`src/rtl/dmux_stream_pkg.sv`:
```
// Shared constants and helpers for the dmux_stream block.
package dmux_stream_pkg;

  // Width of the accepted-word counter.
  localparam int ACC_W = 16;

  // Ceiling log2, used to size the channel select (n >= 2 gives >= 1).
  function automatic int clog2(input int n);
    int r;
    int v;
    r = 0;
    v = n - 1;
    while (v > 0) begin
      r = r + 1;
      v = v >> 1;
    end
    return r;
  endfunction

endpackage

```
`src/rtl/dmux_stream_if.sv`:
```
// Stream bus of the demultiplexer: one input port, CH output channels.
//
// Handshake: a word moves across a port in a cycle where valid and ready are
// both 1 at the rising clock edge. in_ready never looks at in_valid, and a
// channel holds out_data stable while out_valid=1 and out_ready=0.
interface dmux_stream_if #(
  parameter int WIDTH = 8,
  parameter int CH    = 4
);
  import dmux_stream_pkg::*;

  localparam int SELW = clog2(CH);

  logic [WIDTH-1:0]    in_data;
  logic [SELW-1:0]     in_sel;
  logic                in_bcast;
  logic                in_valid;
  logic                in_ready;
  logic [CH*WIDTH-1:0] out_data;
  logic [CH-1:0]       out_valid;
  logic [CH-1:0]       out_ready;

  // Environment side: producer of input words and consumer of channels.
  modport master (
    output in_data, in_sel, in_bcast, in_valid, out_ready,
    input  in_ready, out_data, out_valid
  );

  // Demultiplexer side.
  modport slave (
    input  in_data, in_sel, in_bcast, in_valid, out_ready,
    output in_ready, out_data, out_valid
  );

endinterface

```
`src/rtl/dmux_slot.sv`:
```
// One-entry channel buffer: load wins over drain so a full channel can be
// refilled in the same cycle it is consumed.
module dmux_slot #(
  parameter int WIDTH = 8
) (
  input  logic             clk,
  input  logic             rst,
  input  logic             load,
  input  logic [WIDTH-1:0] data_in,
  input  logic             ready_in,
  output logic             valid_out,
  output logic [WIDTH-1:0] data_out
);

  // Full flag and data register; data only changes on a load.
  always_ff @(posedge clk or posedge rst) begin
    if (rst) begin
      valid_out <= 1'b0;
      data_out  <= '0;
    end else if (load) begin
      valid_out <= 1'b1;
      data_out  <= data_in;
    end else if (ready_in) begin
      valid_out <= 1'b0;
    end
  end

endmodule

```
`src/rtl/dmux_stream.sv`:
```
// Stream demultiplexer: routes each accepted input word to one channel
// (unicast) or to all channels (broadcast). Out-of-range selects are
// accepted and dropped, raising a sticky error flag.
module dmux_stream
  import dmux_stream_pkg::*;
#(
  parameter int WIDTH = 8,
  parameter int CH    = 4
) (
  input  logic             clk,
  input  logic             rst,
  dmux_stream_if.slave     bus,
  output logic             err_sel,
  output logic [ACC_W-1:0] acc_cnt
);

  localparam int              SELW    = clog2(CH);
  localparam logic [SELW:0]   SEL_LIM = (SELW + 1)'(CH);

  logic [CH-1:0] free;
  logic [CH-1:0] load;
  logic          sel_ok;
  logic          sel_free;
  logic          accept;

  // A channel can take a word if it is empty or being drained this cycle.
  assign free   = ~bus.out_valid | bus.out_ready;
  assign sel_ok = {1'b0, bus.in_sel} < SEL_LIM;

  // Select decode, ready generation and per-channel load strobes.
  always_comb begin
    sel_free     = 1'b0;
    load         = '0;
    bus.in_ready = 1'b0;
    for (int i = 0; i < CH; i++) begin
      if (bus.in_sel == SELW'(i)) sel_free = free[i];
    end
    if (bus.in_bcast)  bus.in_ready = &free;
    else if (sel_ok)   bus.in_ready = sel_free;
    else               bus.in_ready = 1'b1;
    accept = bus.in_valid & bus.in_ready;
    for (int i = 0; i < CH; i++) begin
      load[i] = accept & (bus.in_bcast | (bus.in_sel == SELW'(i)));
    end
  end

  for (genvar g = 0; g < CH; g++) begin : g_slot
    dmux_slot #(.WIDTH(WIDTH)) u_slot (
      .clk       (clk),
      .rst       (rst),
      .load      (load[g]),
      .data_in   (bus.in_data),
      .ready_in  (bus.out_ready[g]),
      .valid_out (bus.out_valid[g]),
      .data_out  (bus.out_data[g*WIDTH +: WIDTH])
    );
  end

  // Sticky flag for an accepted unicast word with no matching channel.
  always_ff @(posedge clk or posedge rst) begin
    if (rst)                                  err_sel <= 1'b0;
    else if (accept & ~bus.in_bcast & ~sel_ok) err_sel <= 1'b1;
  end

  // Accepted-word counter; wraps naturally at its width.
  always_ff @(posedge clk or posedge rst) begin
    if (rst)         acc_cnt <= '0;
    else if (accept) acc_cnt <= acc_cnt + ACC_W'(1);
  end

endmodule
```
`src/flat_wrapper.sv`:
```
// flat-port wrapper written by rule: the top's interface ports become plain ports
module dmux_stream_flat import dmux_stream_pkg::*;
#(
  parameter int WIDTH = 8,
  parameter int CH    = 4
)
  (clk, rst, err_sel, acc_cnt, bus_in_data, bus_in_sel, bus_in_bcast, bus_in_valid, bus_out_ready, bus_in_ready, bus_out_data, bus_out_valid);
  dmux_stream_if #(.WIDTH(WIDTH), .CH(CH)) bus_i ();
  input  logic clk;
  input  logic rst;
  output logic err_sel;
  output logic [ACC_W-1:0] acc_cnt;
  input wire logic [$bits(bus_i.in_data)-1:0] bus_in_data;
  input wire logic [$bits(bus_i.in_sel)-1:0] bus_in_sel;
  input wire logic [$bits(bus_i.in_bcast)-1:0] bus_in_bcast;
  input wire logic [$bits(bus_i.in_valid)-1:0] bus_in_valid;
  input wire logic [$bits(bus_i.out_ready)-1:0] bus_out_ready;
  output wire logic [$bits(bus_i.in_ready)-1:0] bus_in_ready;
  output wire logic [$bits(bus_i.out_data)-1:0] bus_out_data;
  output wire logic [$bits(bus_i.out_valid)-1:0] bus_out_valid;
  assign bus_i.in_data = bus_in_data;
  assign bus_i.in_sel = bus_in_sel;
  assign bus_i.in_bcast = bus_in_bcast;
  assign bus_i.in_valid = bus_in_valid;
  assign bus_i.out_ready = bus_out_ready;
  assign bus_in_ready = bus_i.in_ready;
  assign bus_out_data = bus_i.out_data;
  assign bus_out_valid = bus_i.out_valid;
  dmux_stream #(.WIDTH(WIDTH), .CH(CH)) u_core (.clk(clk), .rst(rst), .bus(bus_i), .err_sel(err_sel), .acc_cnt(acc_cnt));
endmodule
```
`config.mk`:
```
export PLATFORM = asap7
export DESIGN_NAME = dmux_stream_flat
export DESIGN_NICKNAME = d
export VERILOG_FILES = /design/src/rtl/dmux_stream_pkg.sv /design/src/rtl/dmux_stream_if.sv /design/src/rtl/dmux_slot.sv /design/src/rtl/dmux_stream.sv /design/src/flat_wrapper.sv
export SDC_FILE = /design/constraint.sdc
export NUM_CORES = 1
export LEC_CHECK = 0
export BUFFER_PORTS_ARGS = -buffer_cell BUFx4_ASAP7_75t_R
export CORE_UTILIZATION = 59
export CORNER = WC
export CTS_CLUSTER_SIZE = 20
export DETAILED_ROUTE_END_ITERATION = 7
export PLACE_DENSITY = 0.87
export SLEW_MARGIN = 5
export SYNTH_ARGS = -nofsm -noshare
export SYNTH_HDL_FRONTEND = slang
export SYNTH_SLANG_ARGS = --single-unit
```
`constraint.sdc`:
```
# times in ps, capacitances in fF
create_clock -name clk -period 990 [get_ports clk]
set_input_delay 297 -clock clk [delete_from_list [all_inputs] [get_ports clk]]
set_output_delay 297 -clock clk [all_outputs]
set_load 2 [all_outputs]
```
======== After elaboration in Yosys (flattened, before gate mapping) ========
Cells that the tools add are included.
storage, ports and cells
  bits in read-only memories .............. 0
  memories kept ........................... 0
  register bits ........................... 52
  latch bits .............................. 0
  bits of input ports ..................... 18
  bits in writable memories ............... 0
cells by class
  multipliers ............................. 0
  add/sub/neg operators ................... 1
  div/mod/pow operators ................... 0
  reductions and logical operators ........ 6
  muxes and demuxes ....................... 13
  shift operators ......................... 0
  eq/ne operators ......................... 3
  bitwise operators ....................... 11
  magnitude comparators ................... 0
operator list
  kind                   number
  $add 16x1->16 const B  1
  $mux 1                 13
  $reduce_bool 2->1      4
  $and 1x1->1            5
  $eq 2x2->1 const B     2
  $not 4->4              1
  $or 1x1->1             4
  $or 4x4->4             1
  $reduce_and 4->1       1
  $eq 2x1->1 const B     1
  $logic_not 2->1        1

======== Logic depth before layout (Yosys ltp) ========
Gate-level depths: netlist of run 1.
  depth after elaboration ................. 10
  mapped depth ............................ 7

======== Hierarchy ========
Synthesis of run 1 repeated with hierarchy kept, for this count alone.
unflattened totals
  cell total of the unflattened synthesis .. 266
  area total of the unflattened synthesis .. 38.506 µm²
modules (own cells, without submodules)
  module       area each (µm²)  times used  cells an instance
  dmux_slot    5.934            4           39
  dmux_stream  14.770           1           110

======== Worst setup path before layout of run 1 ========
No wires, ideal clock.
  path kind ............................... in2out
  start ................................... in bus_in_sel[0]
  end ..................................... out bus_in_ready
  data required time ...................... 693.0 ps
  buffers on the path ..................... 0
  cell stages on the path ................. 4
  setup slack ............................. 223.8 ps
  arrival ................................. 469.2 ps
  path through ............................ OA211x2 AO21x1 OA21x2 AO21x1
on the way
  longest elaborated chain between the ends .. 6
  elaborated cells between the ends (all ways) .. 9
  classes of those cells .................. 3 x eq/ne; 5 x mux; 1 x reduce/logical
ends and longest elaborated chain
  what                 RTL line            source
  start, declared      flat_wrapper.sv:14  input wire logic [$bits(bus_i.in_sel)-1:0] bus_in_sel;
  $logic_not 2->1      dmux_stream.sv:36   if (bus.in_sel == SELW'(i)) sel_free = free[i];
  $mux 1 (3 in a row)  dmux_stream.sv:36
  $mux 1 *             dmux_stream.sv:36
  $mux 1 *             dmux_stream.sv:38   if (bus.in_bcast) bus.in_ready = &free;
  end, declared        flat_wrapper.sv:18  output wire logic [$bits(bus_i.in_ready)-1:0] bus_in_ready;
Mark *: on every way between the ends. The rest lies on a longest branch, timed or not.

======== Worst setup path after layout of run 1 ========
Same ends and word-level chain as after synthesis.

==> qor.yml, run 1 <==
status:
  status: "complete, no violations"
clock_tree:
  path_clk_slew_ps: 65
  root_buffer: "BUFx2"
  cts.path.max_buffers: 2
  htree_levels: 2
  clock_latency_ps: 86
  clkSinkCount: 52
  post_cts_resized: 0
  tritoncts: "done"
  cts_setup_buffers: 0
  hold_buffers: 0
  numCtsBuffers: 5
logic_synthesis:
  ys_top_cells_by_count: "INVx1, DFFASRHQNx1, OA211x2"
  synth-async-reset-ratio_pct: 100.0
  yosysTopAreaCell: "DFFASRHQNx1"
  synth.avg_cell_area_um2: 0.1463
  synth_warnings: 1
  syn-cell-area_um2: 38.93
  synth_top_area_share_pct: 50.64
  synth.distinct_cells: 28
  synth_most_common_cell: "INVx1"
  yosysSeqAreaShare_pct: 50.64
  synth.area.top_cells: "DFFASRHQNx1, OA211x2, AOI21x1"
  syn_inst: 266
  synth_ff_type: "DFFASRHQNx1"
  ys_seq_elements: 52
sta:
  fin_tns_setup_ps: 0
  final.min_clock_period_ps: 852.3
  finalHoldViolCount: 0
  finalSetupViolations: 0
  post-route-period-util_pct: 86.09
  slew_headroom_pct: 29.35
  drv_slew: 0
  fmax_mhz: 1173
  worst_slew_pin_slew_ps: 226.1
  rsz0062_at_grt: "false"
  skew_ps: 10.14
setup_path:
  endpoint: "bus_in_ready"
  critPathCaptureType: "primary output"
  rrSetupSlack_ps: 467
  critical_path.startpoint: "bus_in_sel[0]"
  start_kind: "input pin"
  worstRegToRegCells: 6
  cp.required_ps: 693
  path_max_fanout: 5
  crit_arrival_ps: 555
  crit_type: "input pin to primary output"
  rr_startpoint: "u_core.g_slot[2].u_slot.valid_out"
  r2r_end: "u_core.g_slot[0].u_slot.data_out[2]"
global_routing:
  grt-busiest-layer: "M2"
  grt_util_all_layers_pct: 9.087
  overflow: 0
  grt_pass1_wl_um: 1183
  first_global_vias: 2592
  grtUsagem3_pct: 18.20
  grtUsagem4_pct: 3.609
  grt_max_degree: 50
  grtUsagem2_pct: 19.81
route:
  drt_wl_total_um: 729
  drc: 0
  wl_per_cell_um: 1.657
  drt_iter0_markers: 84
  detail-route-antenna-nets: 0
  avgViaCountPerCell: 6.291
  routed-via-count: 2768
  firstDrtPassIters: 4
placed_design:
  place_congestion: 0.5630
  post-dp-hpwl_um: 560.7
  portBuffers: 70
floorplanning:
  die_x_um: 10.12
  fp.dieH_um: 10.12
  die_area_um2: 102.5
  ios: 72
  core_area_um2: 63.00
  start_util_pct: 61.79
  rows: 29
job:
  drv_cap: 0
finish:
  multiInputGateArea_um2: 15.22
  antenna_cells: 0
  seq_area_um2: 19.71
  layout.nets: 400
  fill_cells: 326
  drive_gt1_share_pct: 37.96
  syn_to_final_growth_pct: 27.86
power:
  p_leak_uw: 0.4919
  vdd.ir_drop.worst_v: 0.0009018
  power.density_nw_per_um2: 3248
  finalPower_uw: 161.7
min_path:
  holdCritPathClass: "flop to flop"
## logic make-up after synthesis
logic type,after synthesis,synth area share (%)
xor gates and xnor gates,15,6.217
other,2,0.2247
AOI/OAI and AO/OA,88,25.13
DFF,52,50.64
buffers and inverters,78,10.04
and+or+nand+nor,31,7.753
## critical path, cell delays in order
cell,delay [ps]
BUFx4,39
OA211x2,57
AO21x1,44
OA21x2,41
AO21x1,34
BUFx4,42
## per-stage QoR
step	instance area [um2]	util, %	hold slack [ps]	std cells	setup slack [ps]
floorplan	41.16	-	80.68	317	223.8
global placement	49.06	77.88	83.00	433	143.2
detailed placement	49.06	77.88	83.90	433	138.6
CTS	49.78	79.01	81.60	440	137.9
global route	49.78	79.01	83.64	440	134.0
finish	49.78	79.01	81.62	440	137.7
## worst min path at each step
stage	startpoint	end	slack [ps]	cells after the start
after global placement	u_core.g_slot[0].u_slot.data_out[3]	u_core.g_slot[0].u_slot.data_out[3]	83	1
after CTS	u_core.g_slot[0].u_slot.data_out[0]	u_core.g_slot[0].u_slot.data_out[0]	82	1
final	u_core.g_slot[0].u_slot.data_out[0]	u_core.g_slot[0].u_slot.data_out[0]	82	1
after detailed placement	u_core.g_slot[0].u_slot.data_out[0]	u_core.g_slot[0].u_slot.data_out[0]	84	1
after global routing	u_core.g_slot[2].u_slot.data_out[1]	u_core.g_slot[2].u_slot.data_out[1]	84	1
after floorplan	u_core.g_slot[0].u_slot.data_out[0]	u_core.g_slot[0].u_slot.data_out[0]	81	1
## state kept, by name (all words and copies together) (netlist names)
register / flops
u_core.g_slot.u_slot.valid_out: 4
u_core.g_slot.u_slot.data_out: 32
u_core.acc_cnt: 16
## cell type report
cell class | count | share of cell area [%]
multi-input cells | 134 | 30.58
tie cells | 53 | 4.657
flip-flops and latches | 52 | 39.60
well taps | 58 | 3.398
repair buffers | 72 | 14.67
inverters | 64 | 5.653
clock buffers | 7 | 1.435
## metal layers
metal | wire length [um] | part of all wire, %
M3 | 366 | 50
M6 | 0 | 0
M4 | 96 | 13
M7 | 0 | 0
M2 | 237 | 33
M5 | 28 | 3.8
## where the power goes
part	switching [uW]	total, uW	internal (uW)
sequential	9.44	72.3	62.8
clock	13.8	23.2	9.38
combinational	29.8	66.1	35.9
## layout by cell type (no fill, tap or decap)
| cell type | instances |
|---|---|
| OA21x2 | 13 |
| TIEHIx1 | 52 |
| OR2x4 | 2 |
| INVx1 | 63 |
| AOI211x1 | 1 |
| OA211x2 | 29 |
| OR4x1 | 1 |
| DFFASRHQNx1 | 52 |
| XNOR2x1 | 1 |
| BUFx4 | 70 |
| OR3x1 | 3 |
| AOI21x1 | 24 |
| OR5x1 | 3 |
| XNOR2x2 | 14 |
| BUFx2 | 6 |
| NOR2x1 | 3 |
| NOR3x1 | 1 |
| AO21x1 | 13 |
| AND3x1 | 1 |
| OAI21x1 | 6 |
| BUFx3 | 1 |
| OR2x2 | 4 |
| NAND3x1 | 1 |
| NAND2x1 | 10 |
| OA22x2 | 1 |
| BUFx8 | 2 |
| INVx2 | 1 |
| AND2x2 | 2 |
| TIELOx1 | 1 |
| AO32x1 | 1 |
Note: power is estimated with default switching activity, not from simulation.
==> inputs of run 2 (changes only) <==
- CELL_PAD_IN_SITES_DETAIL_PLACEMENT: default -> 0
- CELL_PAD_IN_SITES_GLOBAL_PLACEMENT: default -> 1
- CORE_ASPECT_RATIO: default -> 0.6
- CORE_UTILIZATION: 59 -> 46
- PLACE_DENSITY: 0.87 -> default
- PLACE_DENSITY_LB_ADDON: default -> 0.1
==> qor.yml, run 2 (synthesis gave the netlist of run 1 again) <==
setup_path:
  crit_family: "compound AO/OA/AOI/OAI gates"  # unchanged
  cp.required_ps: 693  # about the same
  worst-path-stages: 6  # unchanged
  crit_arrival_ps: 555  # about the same
  path_max_fanout: 5  # unchanged
  worstRegToRegCells: 6  # unchanged
  cp_cell_sequence: "BUFx4 -> OA211x2 -> AO21x1 -> OA21x2 -> AO21x1 -> BUFx4"  # unchanged
  start_kind: "input pin"  # unchanged
  path_buf_inv: 2  # unchanged
  rr_startpoint: "u_core.g_slot[3].u_slot.valid_out"  # was u_core.g_slot[2].u_slot.valid_out
  max_stage_delay_ps: 58  # was 57 ps
  crit_type: "input pin to primary output"  # unchanged
  slowest_stage: "OA211x2"  # unchanged
  critPathCaptureType: "primary output"  # unchanged
  critical_path.startpoint: "bus_in_sel[0]"  # unchanged
finish:
  regMostFlops: "u_core.g_slot.u_slot.data_out"  # unchanged
  biggestRegsByFlops: "u_core.g_slot.u_slot.data_out (32), u_core.acc_cnt (16), u_core.g_slot.u_slot.valid_out (4)"  # unchanged
  antenna_cells: 0  # unchanged
  fill_cells: 474  # was 326
  layout_common_cells: "BUFx4, INVx1, DFFASRHQNx1, TIEHIx1, OA211x2"  # unchanged
  drive_gt1_share_pct: 38.12  # was 37.96%
  syn_to_final_growth_pct: 27.90  # was 27.86%
  layout.nets: 400  # unchanged
  largest_register_ffs: 32  # unchanged
  layout_commonest_cell: "BUFx4"  # unchanged
route:
  avgViaCountPerCell: 6.478  # was 6.291
  drt_wl_total_um: 792  # was 729 um
  drt_iter0_markers: 66  # was 84
  drc: 0  # unchanged
  detail-route-antenna-nets: 0  # unchanged
  wl_per_cell_um: 1.821  # was 1.657 um
  firstDrtPassIters: 4  # unchanged
  routed-via-count: 2818  # was 2768
clock_tree:
  cts.path.max_buffers: 2  # unchanged
  cts_setup_buffers: 0  # unchanged
  htree_levels: 2  # unchanged
  numCtsBuffers: 5  # unchanged
  post_cts_resized: 0  # unchanged
  hold_buffers: 0  # unchanged
  clock_latency_ps: 85  # was 86 ps
  clkSinkCount: 52  # unchanged
  path_clk_slew_ps: 40  # was 65 ps
  tritoncts: "done"  # unchanged
  root_buffer: "BUFx4"  # was BUFx2
global_routing:
  overflow: 0  # unchanged
  grt_max_degree: 47  # was 50
  first_global_vias: 2569  # was 2592
  grtUsagem2_pct: 18.76  # was 19.81%
  grt_util_all_layers_pct: 7.686  # was 9.087%
  grtUsagem4_pct: 3.554  # was 3.609%
  grt_pass1_wl_um: 1255  # was 1183 um
  grt-busiest-layer: "M2"  # unchanged
  grtUsagem3_pct: 13.43  # was 18.20%
floorplanning:
  rows: 26  # was 29
  core_area_um2: 83.02  # was 63.00 um2
  fp.dieH_um: 9.126  # was 10.12 um
  start_util_pct: 46.89  # was 61.79%
  die_area_um2: 126.6  # was 102.5 um2
  die_x_um: 13.88  # was 10.12 um
  ios: 72  # unchanged
sta:
  fmax_mhz: 1173  # about the same
  slew_headroom_pct: 39.73  # was 29.35%
  worst_slew_pin_slew_ps: 192.9  # was 226.1 ps
  finalSetupViolations: 0  # unchanged
  drv_slew: 0  # unchanged
  finalHoldViolCount: 0  # unchanged
  holdWs_ps: 82.35  # was 81.62 ps
  fin_tns_setup_ps: 0  # unchanged
  post-route-period-util_pct: 86.08  # was 86.09%
  rsz0062_at_grt: "false"  # unchanged
  final.min_clock_period_ps: 852.2  # was 852.3 ps
  skew_ps: 6.111  # was 10.14 ps
placed_design:
  portBuffers: 70  # unchanged
  place_congestion: 0.5677  # was 0.5630
  post-dp-hpwl_um: 597  # was 560.7 um
job:
  drv_cap: 0  # unchanged
min_path:
  hold_depth: 1  # unchanged
  holdCritPathClass: "flop to flop"  # unchanged
  min-delay-start: "u_core.g_slot[2].u_slot.data_out[1]"  # was u_core.g_slot[0].u_slot.data_out[0]
power:
  vdd.ir_drop.worst_v: 0.0007710  # was 0.0009018 V
  p_leak_uw: 0.4969  # was 0.4919 uW
  power.density_nw_per_um2: 3308  # was 3248 nW/um2
status:
  status: "complete, no violations"  # unchanged
-- run 2: cell count changes in the layout (fill, tap and decap cells not counted), sizes merged --
cell,delta
INV,+1
-- run 2: final cells by class --
| type | instances | area [um2] | area share, % |
|---|---|---|---|
| inverters | 64 | 2.814 | 5.652 |
| tie cells | 53 | 2.318 | 4.656 |
| clock buffers | 7 | 0.7582 | 1.523 |
| repair buffers | 72 | 7.363 | 14.79 |
| flip-flops and latches | 52 | 19.71 | 39.59 |
| clock inverters | 1 | 0.08748 | 0.1757 |
| multi-input cells | 134 | 15.22 | 30.57 |
| well taps | 52 | 1.516 | 3.045 |
-- run 2: power breakdown --
| part | total (uW) | switching, uW | leakage, uW | internal [uW] |
|---|---|---|---|---|
| combinational | 66.1 | 29.8 | 0.347 | 36.0 |
| sequential | 72.5 | 9.53 | 0.136 | 62.8 |
| clock | 26.1 | 15.1 | 0.0139 | 11.0 |
-- run 2: routing by layer --
metal / up-vias / wire length [um] / share of wire [%]
M7: - / 0 / 0
M6: 0 / 0 / 0
M5: 0 / 31 / 3.9
M4: 48 / 80 / 10
M3: 184 / 356 / 45
M2: 1553 / 323 / 41
M1: 1033 / - / -
-- run 2: stage by stage --
stage	util (%)	area, um2	instances	setup slack [ps]	power [uW]
final	59.98	49.79	435	137.8	164.7
after global routing	59.98	49.79	435	133.1	170.7
after CTS	59.98	49.79	435	138.9	166.1
after detailed placement	58.96	48.95	427	139.6	140.5
after global placement	58.96	48.95	427	141.1	140.0
after floorplan	-	41.16	317	223.8	112.5
-- run 2: path summary, 6_finish.rpt --
kind	end	slack (ps)
worst max-delay path	bus_in_ready	138
worst min-delay path	u_core.g_slot[2].u_slot.data_out[1]	82
worst max register to register	u_core.g_slot[3].u_slot.data_out[5]	492
worst min register to register	u_core.g_slot[2].u_slot.data_out[1]	82
max in group asynchronous	u_core.g_slot[0].u_slot.data_out[1]	556
min in group asynchronous	u_core.g_slot[3].u_slot.valid_out	251
-- run 2: worst register-to-register path, stage delays in order, from the launching register on --
cell and delay [ps]:
DFFASRHQNx1 116, OA22x2 44, AO32x1 50, AND3x1 66
BUFx6f 65, OAI21x1 92, AOI21x1 33
==> inputs of run 3 (changes only) <==
- BUFFER_PORTS_ARGS: -buffer_cell BUFx4_ASAP7_75t_R -> -buffer_cell BUFx2_ASAP7_75t_R
==> qor.yml, run 3 (synthesis gave the netlist of run 1 again) <==
status:
  status: "complete, no violations"  # unchanged
clock_tree:
  hold_buffers: 0  # unchanged
  clock_latency_ps: 85  # about the same
  cts.path.max_buffers: 2  # unchanged
  root_buffer: "BUFx4"  # unchanged
  path_clk_slew_ps: 42  # was 40 ps
  htree_levels: 2  # unchanged
  post_cts_resized: 0  # unchanged
  clkSinkCount: 52  # unchanged
  numCtsBuffers: 5  # unchanged
  cts_setup_buffers: 0  # unchanged
  tritoncts: "done"  # unchanged
global_routing:
  first_global_vias: 2481  # was 2569
  grt_pass1_wl_um: 1223  # was 1255 um
  grt_max_degree: 50  # was 47
  overflow: 0  # unchanged
  grt_util_all_layers_pct: 7.578  # was 7.686%
setup_path:
  slowest_stage: "OA211x2"  # unchanged
  worstRegToRegCells: 6  # unchanged
  critPathCaptureType: "primary output"  # unchanged
  cp_cell_sequence: "BUFx2 -> OA211x2 -> AO21x1 -> OA21x2 -> AO21x1 -> BUFx2"  # was BUFx4 -> OA211x2 -> AO21x1 -> OA21x2 -> AO21x1 -> BUFx4
  path_max_fanout: 6  # was 5
  max_stage_delay_ps: 57  # was 58 ps
  cp.required_ps: 693  # about the same
  crit_type: "input pin to primary output"  # unchanged
  start_kind: "input pin"  # unchanged
  crit_arrival_ps: 541  # was 555 ps
sta:
  fin_tns_setup_ps: 0  # unchanged
  final.min_clock_period_ps: 837.8  # was 852.2 ps
  slew_headroom_pct: 36.63  # was 39.73%
  rsz0062_at_grt: "false"  # unchanged
  finalHoldViolCount: 0  # unchanged
  fmax_mhz: 1194  # was 1173 MHz
  post-route-period-util_pct: 84.63  # was 86.08%
  drv_slew: 0  # unchanged
  worst_slew_pin_slew_ps: 202.8  # was 192.9 ps
  finalSetupViolations: 0  # unchanged
  skew_ps: 6.276  # was 6.111 ps
floorplanning:
  die_x_um: 13.88  # unchanged
  start_util_pct: 46.89  # unchanged
  fp.dieH_um: 9.126  # unchanged
  rows: 26  # unchanged
  core_area_um2: 83.02  # unchanged
  ios: 72  # unchanged
  die_area_um2: 126.6  # unchanged
power:
  finalPower_uw: 156.0  # was 164.7 uW
  p_leak_uw: 0.4433  # was 0.4969 uW
  vdd.ir_drop.worst_v: 0.0009217  # was 0.0007710 V
  power.density_nw_per_um2: 3268  # was 3308 nW/um2
route:
  wl_per_cell_um: 1.805  # was 1.821 um
  drc: 0  # unchanged
  avgViaCountPerCell: 6.303  # was 6.478
  drt_iter0_markers: 45  # was 66
  firstDrtPassIters: 3  # was 4
  drt_wl_total_um: 785  # was 792 um
  detail-route-antenna-nets: 0  # unchanged
  routed-via-count: 2742  # was 2818
placed_design:
  post-dp-hpwl_um: 584.8  # was 597 um
  place_congestion: 0.5783  # was 0.5677
  portBuffers: 70  # unchanged
finish:
  layout.nets: 400  # unchanged
  layout_common_cells: "BUFx2, INVx1, DFFASRHQNx1, TIEHIx1, OA211x2"  # was BUFx4, INVx1, DFFASRHQNx1, TIEHIx1, OA211x2
  largest_register_ffs: 32  # unchanged
  antenna_cells: 0  # unchanged
  biggestRegsByFlops: "u_core.g_slot.u_slot.data_out (32), u_core.acc_cnt (16), u_core.g_slot.u_slot.valid_out (4)"  # unchanged
  layout_commonest_cell: "BUFx2"  # was BUFx4
  fill_cells: 496  # was 474
  drive_gt1_share_pct: 38.12  # unchanged
  regMostFlops: "u_core.g_slot.u_slot.data_out"  # unchanged
  syn_to_final_growth_pct: 22.62  # was 27.90%
min_path:
  holdCritPathClass: "flop to flop"  # unchanged
  hold_depth: 1  # unchanged
job:
  drv_cap: 0  # unchanged
==> run 3: cell count changes in the layout (fill, tap and decap cells not counted) <==
| cell | previous run | this run |
|---|---|---|
| BUFx2 | 2 | 71 |
| BUFx4 | 75 | 5 |
| BUFx5 | 0 | 1 |
| BUFx6f | 1 | 0 |
| INVx4 | 1 | 2 |
==> run 3: layout make-up <==
cell class	count	area, um2	share of cell area [%]
repair buffers	72	5.293	11.09
clock buffers	6	0.6853	1.436
well taps	52	1.516	3.177
inverters	64	2.814	5.895
flip-flops and latches	52	19.71	41.30
clock inverters	2	0.1750	0.3665
multi-input cells	134	15.22	31.89
tie cells	53	2.318	4.856
==> run 3: power by group <==
group / switching [uW] / leakage [uW] / internal, uW / total (uW)
clock: 15.7 / 0.0144 / 10.7 / 26.4
sequential: 9.48 / 0.136 / 62.8 / 72.4
combinational: 29.7 / 0.293 / 27.3 / 57.3
total: 54.8 / 0.443 / 101 / 156
==> run 3: worst paths after layout <==
check	slack [ps]	end	from
worst min register to register	83	u_core.g_slot[2].u_slot.data_out[1]	u_core.g_slot[2].u_slot.data_out[1]
worst max-delay path	152	bus_in_ready	bus_in_sel[1]
worst max register to register	499	u_core.g_slot[3].u_slot.data_out[4]	u_core.g_slot[3].u_slot.valid_out
min in group asynchronous	255	u_core.acc_cnt[7]	rst
worst min-delay path	83	u_core.g_slot[2].u_slot.data_out[1]	u_core.g_slot[2].u_slot.data_out[1]
max in group asynchronous	558	u_core.acc_cnt[6]	rst
==> run 3: metrics by stage <==
step	worst slack [ps]	std cells	util [%]	hold WS (ps)	cell area (um2)
after floorplan	223.8	317	-	80.68	41.16
final	152.2	435	57.50	82.77	47.73
after CTS	154.7	435	57.50	83.18	47.73
after detailed placement	155.5	427	56.46	84.01	46.87
after global placement	155.6	427	56.46	83.66	46.87
after global routing	150.2	435	57.50	85.85	47.73
==> run 3: metal layers <==
layer  up-vias  routed length [um]  track usage, %
M1        1034                   -               -
M2        1487                 336           19.18
M3         173                 336           12.67
M4          48                  78           3.304
M5           0                  34           2.487
M6           0                   0               0
M7           -                   0               0
==> run 3: worst max-delay path, delay by kind of cell <==
kind            cells  cell delay, ps
buf+inv             2              67
compound gates      4             176
